==> src/rtl/pipe_stage_skid.sv <==
// pipe_stage_skid: pipeline-stage register with valid/ready handshake,
// 2-entry skid buffer, flush, legacy stall and saturating hazard counters.
module pipe_stage_skid #(
  parameter int unsigned CTRL_W = 2,
  parameter int unsigned DATA_W = 69,
  parameter int unsigned STAT_W = 16
) (
  input  logic              clk_i,
  input  logic              rst_i,
  input  logic              valid_i,
  output logic              ready_o,
  input  logic [CTRL_W-1:0] ctrl_i,
  input  logic [DATA_W-1:0] data_i,
  output logic              valid_o,
  input  logic              ready_i,
  input  logic              stall_i,
  input  logic              flush_i,
  output logic [CTRL_W-1:0] ctrl_o,
  output logic [DATA_W-1:0] data_o,
  input  logic              stat_clr_i,
  output logic [STAT_W-1:0] stall_cnt_o,
  output logic [STAT_W-1:0] bubble_cnt_o
);

  // state is {main_valid, skid_valid}; 2'b01 cannot be reached
  localparam logic [1:0] ST_EMPTY = 2'b00;
  localparam logic [1:0] ST_FULL  = 2'b10;
  localparam logic [1:0] ST_SKID  = 2'b11;

  localparam logic [STAT_W-1:0] STAT_MAX = '1;
  localparam logic [STAT_W-1:0] STAT_ONE =
    {{(STAT_W-1){1'b0}}, 1'b1};

  logic              main_valid_q, main_valid_d;
  logic [CTRL_W-1:0] main_ctrl_q,  main_ctrl_d;
  logic [DATA_W-1:0] main_data_q,  main_data_d;
  logic              skid_valid_q, skid_valid_d;
  logic [CTRL_W-1:0] skid_ctrl_q,  skid_ctrl_d;
  logic [DATA_W-1:0] skid_data_q,  skid_data_d;
  logic [STAT_W-1:0] stall_cnt_q,  stall_cnt_d;
  logic [STAT_W-1:0] bubble_cnt_q, bubble_cnt_d;

  logic       accept;
  logic       take;
  logic [1:0] state;

  assign state  = {main_valid_q, skid_valid_q};
  assign accept = valid_i & ~skid_valid_q;
  assign take   = main_valid_q & ready_i & ~stall_i;

  assign ready_o      = ~skid_valid_q;
  assign valid_o      = main_valid_q;
  assign ctrl_o       = main_valid_q ? main_ctrl_q : '0;
  assign data_o       = main_data_q;
  assign stall_cnt_o  = stall_cnt_q;
  assign bubble_cnt_o = bubble_cnt_q;

  // next-state of the main/skid pair; flush overrides everything
  always_comb begin
    main_valid_d = main_valid_q;
    main_ctrl_d  = main_ctrl_q;
    main_data_d  = main_data_q;
    skid_valid_d = skid_valid_q;
    skid_ctrl_d  = skid_ctrl_q;
    skid_data_d  = skid_data_q;
    if (flush_i) begin
      main_valid_d = 1'b0;
      skid_valid_d = 1'b0;
      main_ctrl_d  = '0;
      skid_ctrl_d  = '0;
    end else begin
      case (state)
        ST_EMPTY: begin
          if (accept) begin
            main_valid_d = 1'b1;
            main_ctrl_d  = ctrl_i;
            main_data_d  = data_i;
          end
        end
        ST_FULL: begin
          if (accept && take) begin
            main_ctrl_d = ctrl_i;
            main_data_d = data_i;
          end else if (accept) begin
            skid_valid_d = 1'b1;
            skid_ctrl_d  = ctrl_i;
            skid_data_d  = data_i;
          end else if (take) begin
            main_valid_d = 1'b0;
          end
        end
        ST_SKID: begin
          if (take) begin
            main_ctrl_d  = skid_ctrl_q;
            main_data_d  = skid_data_q;
            skid_valid_d = 1'b0;
          end
        end
        default: begin
          main_valid_d = 1'b0;
          skid_valid_d = 1'b0;
        end
      endcase
    end
  end

  // saturating hazard counters; clear wins over increment
  always_comb begin
    stall_cnt_d  = stall_cnt_q;
    bubble_cnt_d = bubble_cnt_q;
    if (stat_clr_i) begin
      stall_cnt_d  = '0;
      bubble_cnt_d = '0;
    end else begin
      if (main_valid_q && !take && stall_cnt_q != STAT_MAX)
        stall_cnt_d = stall_cnt_q + STAT_ONE;
      if (!main_valid_q && bubble_cnt_q != STAT_MAX)
        bubble_cnt_d = bubble_cnt_q + STAT_ONE;
    end
  end

  // state registers with asynchronous reset
  always_ff @(posedge clk_i or posedge rst_i) begin
    if (rst_i) begin
      main_valid_q <= 1'b0;
      main_ctrl_q  <= '0;
      main_data_q  <= '0;
      skid_valid_q <= 1'b0;
      skid_ctrl_q  <= '0;
      skid_data_q  <= '0;
      stall_cnt_q  <= '0;
      bubble_cnt_q <= '0;
    end else begin
      main_valid_q <= main_valid_d;
      main_ctrl_q  <= main_ctrl_d;
      main_data_q  <= main_data_d;
      skid_valid_q <= skid_valid_d;
      skid_ctrl_q  <= skid_ctrl_d;
      skid_data_q  <= skid_data_d;
      stall_cnt_q  <= stall_cnt_d;
      bubble_cnt_q <= bubble_cnt_d;
    end
  end

endmodule

==> config.mk <==
export PLATFORM = asap7
export DESIGN_NAME = pipe_stage_skid
export DESIGN_NICKNAME = d
export VERILOG_FILES = /design/src/rtl/pipe_stage_skid.sv
export SDC_FILE = /design/constraint.sdc
export NUM_CORES = 1
export LEC_CHECK = 0
export BUFFER_PORTS_ARGS = -buffer_cell BUFx3_ASAP7_75t_R
export CAP_MARGIN = 40
export CORE_MARGIN = 1
export CORE_UTILIZATION = 57
export CORNER = TC
export CTS_BUF_LIST = BUFx16f_ASAP7_75t_R
export DETAILED_ROUTE_END_ITERATION = 12
export PLACE_DENSITY = 0.82
export SYNTH_ARGS = -nofsm -noshare
export SYNTH_HDL_FRONTEND = slang
export SYNTH_SLANG_ARGS = --single-unit
==> constraint.sdc <==
# times in ps, capacitances in fF
create_clock -name clk_i -period 1620 [get_ports clk_i]
set_clock_uncertainty 10 [all_clocks]
set_input_delay 162 -clock clk_i [delete_from_list [all_inputs] [get_ports clk_i]]
set_output_delay 162 -clock clk_i [all_outputs]
set_load 2 [all_outputs]
==> impl_metrics.csv, run 1 <==
group,metric,value,unit
run_status,outcome,"complete, no violations",
floorplanning,io_pins,183,
flow_run,drv_cap,0,
synthesis,ys_types,29,
placed_design,gp_congestion,0.533,
global_route,gr-total-overflow,0,
global_route,grt_max_degree,104,
detailed_routing,m4_length,274,µm
placed_design,dpl.hpwl,1690,µm
power,p_seq_frac,0.427,
critical_path,required,1645,ps
critical_path,crit_path_start,"stall_i",
floorplanning,die_h,16.9,µm
sta,period_share,0.278,
clocking,clockBufferDepth,2,
global_route,track_usage,0.105,
synthesis,ys.flop_type,"DFFASRHQNx1",
power,power.share.clock,0.351,
synthesis,yosysTopAreaCell,"DFFASRHQNx1",
clocking,cts-root-buf,"BUFx16f",
sta,slew_headroom,0.460,
critical_path,arrival,475,ps
critical_path,r2r_start,"valid_o",
detailed_routing,firstDrtPassIters,3,
placed_design,port_buffers,182,
power,p_switching,0.110,mW
finish,postLayoutCoreUtil,0.735,
sta,finalHoldViolCount,0,
detailed_routing,antenna_left,0,
clocking,hold_buffers,0,
synthesis,async_reset_ff_frac,1.00,
power,switching_share,0.296,
detailed_routing,num_vias,8681,
detailed_routing,wl_m2,881,µm
detailed_routing,drt_first_iter_violations,231,
finish,syn_to_final_growth,26.0,%
sta,finalSetupViolations,0,
clocking,clk_latency,62,ps
finish,regArea,66.7,µm²
power,comb_power_share,0.222,
finish,fillCellCount,1137,
detailed_routing,wl_per_cell,1.89,µm
synthesis,netlist_area,126,µm²
global_route,grt_pass1_wl,3940,µm
clocking,h-tree-depth,4,
sta,post-route-min-period,450,ps
clocking,cts.sinks,176,
synthesis,synth_common_cells,"176 x DFFASRHQNx1, 149 x NAND2x1, 113 x INVx1",
detailed_routing,routed_wl,2440,µm
critical_path,crit_fanout,30,
global_route,grt_pass1_vias,8183,
synthesis,syn_avg_cell_area,0.152,µm²
power,power.internal,0.262,mW
sta,tightestPinTransition,173,ps
critical_path,startpoint_type,"primary input",
clocking,clkTransAtPathRegs,13,ps
finish,fin_nets,1242,
clocking,cts_setup_buffers,0,
floorplanning,die_area,284,µm²
floorplanning,row_count,54,
sta,maxSlewViolCount,0,
floorplanning,die_x,16.9,µm
synthesis,netlist.area_leader.share,0.530,
power,leakage,121,nW
finish,antennaDiodeCount,0,
sta,final.setup.tns,0,ps
floorplanning,initial_utilization,0.583,
synthesis,ys_seq_area_frac,0.530,
detailed_routing,drc_errors,0,
critical_path,end_kind,"register",
sta,rsz0062_at_grt,"false",
finish,drive_gt1_frac,0.353,
synthesis,synth_area_leaders,"DFFASRHQNx1 53%, NAND2x1 10%, OA211x2 7.6%, AOI21x1 6.7%, OA21x2 5.9%",
finish,multiInputGateArea,50.1,µm²
power,ir_worst_vdd,0.00117,V
clocking,cts_buffers,17,
synthesis,synth.most_common_cell,"DFFASRHQNx1",
synthesis,ys_ff_latch,176,
critical_path,critPathKind,"primary input to register",
clocking,cts_tree,"built",
sta,max_freq,2.22,GHz
synthesis,syn_inst,827,
floorplanning,coreArea,216,µm²
detailed_routing,dr_wl_m3,1180,µm
clocking,post_cts_resized,0,
worst_hold_path,min_from,"data_o[29]",
worst_hold_path,hold_path_class,"register to register",
power,power.density,2350,nW/µm²
synthesis,ys_warn_count,1,
detailed_routing,drt-vias-per-instance,6.76,
==> routing by layer <==
metal	global-route usage	part of all wire	vias up
M5	0.0321	0.042	0
M4	0.0385	0.11	110
M2	0.244	0.36	4823
M1	-	-	3225
M3	0.202	0.48	523
M6	0	0	0
M7	0	0	-
==> area by class of cell <==
type	instances	share of cell area
Sequential cell	176	0.421
Tie cell	176	0.0486
Inverter	113	0.0315
Tap cell	108	0.0199
Clock buffer	17	0.0344
Clock inverter	15	0.00754
Timing Repair Buffer	194	0.121
Multi-Input combinational cell	486	0.316
==> flip-flops by register name, summed over array words and instances (netlist names) <==
| register | flops |
|---|---|
| main_ctrl_q | 2 |
| bubble_cnt_o | 16 |
| skid_ctrl_q | 2 |
| data_o | 69 |
| skid_data_q | 69 |
| skid_valid_q | 1 |
| stall_cnt_o | 16 |
| valid_o | 1 |
==> critical path: stages <==
cell	delay, ps
BUFx3	14
INVx1	15
AOI21x1	29
AO21x2	42
OR2x2	64
BUFx3	63
BUFx24	46
AOI21x1	19
==> cells by family after synthesis <==
| group | after synthesis | synth area share |
|---|---|---|
| other | 1 | 0.000348 |
| AND/OR/NAND/NOR | 225 | 0.161 |
| buffers and inverters | 164 | 0.0707 |
| XOR/XNOR | 13 | 0.0167 |
| flip-flops | 176 | 0.530 |
| AO/OA/AOI/OAI | 248 | 0.221 |
==> final timing paths <==
path | to | slack (ps) | cells after the start
max reg2reg | data_o[40] | 1190 | 6
min | data_o[29] | 47 | 1
max | data_o[40] | 1170 | 8
min in group asynchronous | skid_data_q[40] | 109 | 2
min reg2reg | data_o[29] | 47 | 1
max in group asynchronous | skid_data_q[19] | 1320 | 4
==> through the flow <==
stage / setup WS, ps / power, mW / hold WS [ps] / instances / instance area, µm²
after global placement: 1121 / 0.241 / 48.0 / 1247 / 149
after CTS: 1177 / 0.374 / 48.0 / 1284 / 158
after global routing: 1158 / 0.383 / 48.5 / 1285 / 158
after floorplan: 968 / 0.216 / 46.0 / 1002 / 133
final: 1170 / 0.372 / 47.4 / 1285 / 158
after detailed placement: 1111 / 0.244 / 47.9 / 1252 / 151
==> cells in the final DEF (no fill, tap or decap) <==
cell type,netlist,layout
NAND2x1,149,149
BUFx24,0,6
INVx6,0,2
INVx4,0,3
OR3x2,1,1
AOI21x1,72,72
AO22x1,2,2
OR4x2,3,3
OA211x2,82,82
AND3x1,15,15
INVx5,0,3
AO21x1,10,10
XNOR2x2,12,12
INVx2,0,3
OR3x1,7,7
OA21x2,73,73
TIEHIx1,1,176
OR4x1,13,13
NAND3x1,1,1
OR5x1,3,3
INVx3,0,3
INVx1,113,114
AND2x2,13,13
NOR2x1,12,12
BUFx3,3,187
NOR3x1,2,2
AOI211x1,3,3
BUFx16f,0,17
AO21x2,1,1
DFFASRHQNx1,176,176
XNOR2x1,1,1
OAI21x1,5,5
BUFx6f,2,1
OR2x2,6,6
==> power groups by stage <==
stage	Clock (mW)	Combinational, mW	Sequential (mW)
6_report	0.131	0.0827	0.159
5_1_grt	0.135	0.0869	0.160
4_1_cts	0.132	0.0827	0.159
3_5_place_dp	0	0.0823	0.161
3_3_place_gp	0	0.0801	0.161
2_1_floorplan	0	0.0563	0.160
Power figures use the tool's default switching activity.
==> run 2, diff against run 1 <==
--- a/config.mk
+++ b/config.mk
@@ -8,11 +8,11 @@
 export BUFFER_PORTS_ARGS = -buffer_cell BUFx3_ASAP7_75t_R
 export CAP_MARGIN = 40
 export CORE_MARGIN = 1
-export CORE_UTILIZATION = 57
+export CORE_UTILIZATION = 51
 export CORNER = TC
 export CTS_BUF_LIST = BUFx16f_ASAP7_75t_R
 export DETAILED_ROUTE_END_ITERATION = 12
-export PLACE_DENSITY = 0.82
+export PLACE_DENSITY = 0.77
 export SYNTH_ARGS = -nofsm -noshare
 export SYNTH_HDL_FRONTEND = slang
 export SYNTH_SLANG_ARGS = --single-unit
==> constraint.sdc (replaced) <==
# times in ps, capacitances in fF
create_clock -name clk_i -period 395 [get_ports clk_i]
set_clock_uncertainty 10 [all_clocks]
set_input_delay 39.5 -clock clk_i [delete_from_list [all_inputs] [get_ports clk_i]]
set_output_delay 39.5 -clock clk_i [all_outputs]
set_load 2 [all_outputs]
==> impl_metrics.csv, run 2 (same netlist as run 1, synthesis figures left out) <==
group,metric,value,unit
critical_path,critPathKind,"register to register",
clocking,cts.sinks,176,
critical_path,worstPathCellList,"OR2x2 > BUFx6f > NAND2x1 > OA211x2 > AOI21x1",
global_route,grt_pass1_wl,4070,µm
critical_path,slowest_delay,94,ps
sta,rsz0062_at_grt,"false",
detailed_routing,drc_errors,0,
sta,tightestPinTransition,208,ps
sta,finalHoldViolCount,5,
floorplanning,io_pins,183,
finish,antennaDiodeCount,0,
detailed_routing,antenna_left,0,
finish,syn_to_final_growth,30.4,%
floorplanning,initial_utilization,0.522,
finish,fillCellCount,1207,
clocking,cts_tree,"built",
power,ir_worst_vdd,0.00462,V
global_route,track_usage,0.0966,
sta,maxSlewViolCount,0,
power,power.density,9450,nW/µm²
critical_path,arrival,383,ps
critical_path,required,423,ps
clocking,h-tree-depth,4,
finish,layout_common_cells,"191 x BUFx3, 176 x DFFASRHQNx1, 176 x TIEHIx1",
finish,fin_nets,1324,
finish,mostFrequentLayoutCell,"BUFx3",
floorplanning,die_area,313,µm²
clocking,clk_latency,62,ps
sta,period_share,0.899,
global_route,grt_pass1_vias,8361,
global_route,grt_max_degree,93,
critical_path,end_kind,"register",
power,p_total,1.55,mW
run_status,failed_checks,"negative hold slack",
critical_path,startpoint_type,"register",
clocking,clkTransAtPathRegs,14,ps
detailed_routing,firstDrtPassIters,3,
placed_design,port_buffers,182,
finish,final_design_area_no_fill,164,µm²
clocking,clockBufferDepth,2,
detailed_routing,drt_first_iter_violations,192,
clocking,cts_setup_buffers,0,
global_route,gr-total-overflow,0,
flow_run,drv_cap,0,
sta,whs,-3.62,ps
placed_design,gp_congestion,0.536,
finish,fin_cells,1373,
critical_path,crit_fanout,92,
worst_hold_path,hold_path_class,"primary input to asynchronous set/reset pin",
detailed_routing,num_vias,8976,
floorplanning,die_h,17.7,µm
placed_design,placed_area,151,µm²
placed_design,place_inst,1264,
clocking,cts_buffers,17,
detailed_routing,wl_per_cell,1.83,µm
run_status,outcome,"complete, but fails checks",
floorplanning,row_count,57,
floorplanning,die_x,17.7,µm
clocking,cts-root-buf,"BUFx16f",
sta,slew_headroom,0.349,
detailed_routing,routed_wl,2510,µm
placed_design,dpl.hpwl,1730,µm
critical_path,slowest_stage,"DFFASRHQNx1",
detailed_routing,drt-vias-per-instance,6.54,
sta,max_freq,2.82,GHz
sta,finalSetupViolations,0,
power,leakage,123,nW
finish,drive_gt1_frac,0.396,
sta,post-route-min-period,355,ps
sta,final.setup.tns,0,ps
floorplanning,coreArea,241,µm²
run 2: cell count changes in the layout (fill, tap and decap cells not counted), sizes merged:
cell | previous run | this run
BUF | 211 | 293
INV | 128 | 124
CKINVDC | 0 | 4
run 2: cell type report:
class / count / area, µm² / share of cell area
Clock buffer: 17 / 5.45 / 0.0332
Clock inverter: 15 / 2.19 / 0.0133
Inverter: 113 / 4.99 / 0.0304
Multi-Input combinational cell: 486 / 50.1 / 0.306
Sequential cell: 176 / 66.7 / 0.407
Tap cell: 114 / 3.32 / 0.0203
Tie cell: 176 / 7.70 / 0.0469
Timing Repair Buffer: 276 / 23.5 / 0.144
run 2: metal layers:
metal  wire [µm]  GRT usage  part of all wire
M7             0          0                 0
M6             0          0                 0
M3          1220      0.184              0.49
M5            97     0.0299             0.039
M2           933      0.232              0.37
M4           256     0.0327              0.10
run 2: worst max-delay path, delay by kind of cell (launching register included):
family | cells | cell delay [ps]
DFF | 1 | 94
and+or+nand+nor | 2 | 63
AOI/OAI and AO/OA | 2 | 62
buffers and inverters | 1 | 50
run 2: through the flow:
stage	setup slack (ps)	hold WS [ps]	util
3_3_place_gp	56.1	47.9	0.626
5_1_grt	33.6	0.614	0.681
6_report	40.0	-3.62	0.681
4_1_cts	47.8	2.57	0.681
3_5_place_dp	49.9	47.9	0.626
2_1_floorplan	67.9	26.4	-
run 2: what timing repair did:
action / CTS / global route
setup endpoints to repair: 0 / 0
endpoints found under the hold margin: 77 / 0
resized for setup: 0 / 0
hold buffers: 77 / 0
run 2: worst paths after layout:
kind / slack (ps) / to / depth (start not counted) / start
worst max-delay path: 40 / data_o[53] / 5 / valid_o
worst min-delay path: -4 / data_o[21] / 2 / rst_i
worst max register to register: 40 / data_o[53] / 5 / valid_o
worst min register to register: 47 / data_o[48] / 1 / data_o[48]
max in group asynchronous: 255 / data_o[43] / 3 / rst_i
min in group clk_i: 7 / skid_data_q[45] / 3 / data_i[45]
run 2: where the power goes:
part	switching, mW	total [mW]	internal [mW]
combinational	0.158	0.348	0.191
clock	0.236	0.550	0.313
sequential	0.0714	0.652	0.580
total	0.465	1.55	1.08
==> run 3, diff against run 2 <==
--- a/config.mk
+++ b/config.mk
@@ -7,7 +7,7 @@
 export LEC_CHECK = 0
 export BUFFER_PORTS_ARGS = -buffer_cell BUFx3_ASAP7_75t_R
 export CAP_MARGIN = 40
-export CORE_MARGIN = 1
+export CORE_ASPECT_RATIO = 1.1
 export CORE_UTILIZATION = 51
 export CORNER = TC
 export CTS_BUF_LIST = BUFx16f_ASAP7_75t_R
--- a/constraint.sdc
+++ b/constraint.sdc
@@ -3,4 +3,4 @@
 set_clock_uncertainty 10 [all_clocks]
 set_input_delay 39.5 -clock clk_i [delete_from_list [all_inputs] [get_ports clk_i]]
 set_output_delay 39.5 -clock clk_i [all_outputs]
-set_load 2 [all_outputs]
+set_load 0.5 [all_outputs]
==> impl_metrics.csv, run 3 (same netlist as run 1, synthesis figures left out) <==
group,metric,value,unit
sta,layout_setup_ws,35.3,ps
clocking,clkTransAtPathRegs,15,ps
critical_path,crit_fanout,69,
clocking,cts.sinks,176,
global_route,grt_pass1_vias,8368,
detailed_routing,drc_errors,0,
floorplanning,row_count,60,
critical_path,required,422,ps
detailed_routing,drt_first_iter_violations,181,
critical_path,r2r_start,"valid_o",
sta,maxSlewViolCount,0,
clocking,hold_buffers,74,
detailed_routing,drt-vias-per-instance,6.55,
detailed_routing,num_vias,9024,
sta,slew_headroom,0.301,
power,power.density,9290,nW/µm²
sta,finalHoldViolCount,0,
critical_path,critPathKind,"register to register",
clocking,cts-root-buf,"BUFx16f",
critical_path,startpoint_type,"register",
clocking,clockBufferDepth,2,
sta,post-route-min-period,360,ps
placed_design,gp_congestion,0.530,
finish,layout_common_cells,"190 x BUFx3, 176 x DFFASRHQNx1, 176 x TIEHIx1",
worst_hold_path,min_from,"stat_clr_i",
global_route,gr-total-overflow,0,
critical_path,worstPathCellList,"AOI21x1 > AOI211x1 > BUFx6f > OA211x2 > AOI21x1",
critical_path,slowest_delay,85,ps
critical_path,arrival,387,ps
detailed_routing,firstDrtPassIters,3,
sta,final.setup.tns,0,ps
power,leakage,124,nW
floorplanning,die_area,314,µm²
floorplanning,initial_utilization,0.521,
detailed_routing,wl_per_cell,1.81,µm
finish,antennaDiodeCount,0,
floorplanning,die_h,18.5,µm
floorplanning,coreArea,241,µm²
sta,whs,1.36,ps
floorplanning,io_pins,183,
placed_design,pre_cts_slack,48.0,ps
placed_design,dpl.hpwl,1700,µm
sta,finalSetupViolations,0,
critical_path,r2r_cells,5,
clocking,cts_tree,"built",
clocking,post_cts_resized,0,
clocking,clk_latency,62,ps
global_route,track_usage,0.0974,
clocking,h-tree-depth,4,
global_route,grt_pass1_wl,4060,µm
sta,max_freq,2.78,GHz
finish,drive_gt1_frac,0.395,
critical_path,end_kind,"register",
power,ir_worst_vdd,0.00452,V
run_status,outcome,"complete, no violations",
detailed_routing,routed_wl,2500,µm
sta,period_share,0.911,
sta,tightestPinTransition,224,ps
global_route,grt_max_degree,125,
critical_path,path_common_cell,"AOI21x1",
clocking,cts_setup_buffers,0,
finish,mostFrequentLayoutCell,"BUFx3",
power,p_total,1.52,mW
sta,rsz0062_at_grt,"false",
flow_run,drv_cap,0,
critical_path,crit_path_start,"valid_o",
finish,syn_to_final_growth,30.5,%
floorplanning,die_x,17.0,µm
worst_hold_path,hold_path_class,"primary input to register",
critical_path,slowest_stage,"DFFASRHQNx1",
placed_design,port_buffers,182,
worst_hold_path,hold_depth,3,
finish,fin_nets,1323,
detailed_routing,antenna_left,0,
clocking,cts_buffers,17,
## run 3: changes by cell type in the layout (fill, tap and decap cells not counted)
cell and delta:
INVx3 -3, BUFx2 -2, INVx2 +2, INVx6 +2, BUFx10 +1, BUFx3 -1
BUFx6f +1, CKINVDCx5p33 -1
## run 3: power breakdown
group,internal (mW),leakage [nW],switching [mW]
Combinational,0.190,81.5,0.133
Sequential,0.580,31.8,0.0709
Clock,0.314,10.3,0.237
Total,1.08,124,0.440
## run 3: worst max-delay path, delay by kind of cell, from the launching register on
kind,cells,cell delay [ps]
compound gates,4,164
buf+inv,1,31
flops,1,85
## run 3: path summary, 6_finish.rpt
path | slack, ps | end
hold reg to reg | 47 | data_o[22]
max in group asynchronous | 234 | stall_cnt_o[5]
setup reg to reg | 35 | data_o[0]
hold / removal | 1 | stall_cnt_o[15]
setup / recovery | 35 | data_o[0]
min in group asynchronous | 15 | data_o[7]
## run 3: layout make-up
type                    count  area [µm²]
inverters                 113        4.99
tie cells                 176        7.70
flip-flops and latches    176        66.7
multi-input cells         486        50.1
fillers                  1200        77.3
well taps                 120        3.50
clock buffers              17        5.45
repair buffers            275        23.7
clock inverters            15        2.00
## run 3: per-stage QoR
stage | instances | util | area, µm²
3_3_place_gp | 1271 | 0.626 | 151
3_5_place_dp | 1271 | 0.626 | 151
5_1_grt | 1378 | 0.680 | 164
4_1_cts | 1377 | 0.680 | 164
6_report | 1378 | 0.680 | 164
2_1_floorplan | 1002 | - | 133
## run 3: metal layers
layer	up-vias	global-route usage	routed length, µm
M7	-	0	0
M2	4958	0.229	880
M5	0	0.0309	94
M3	573	0.191	1240
M1	3387	-	-
M4	106	0.0319	282
M6	0	0	0
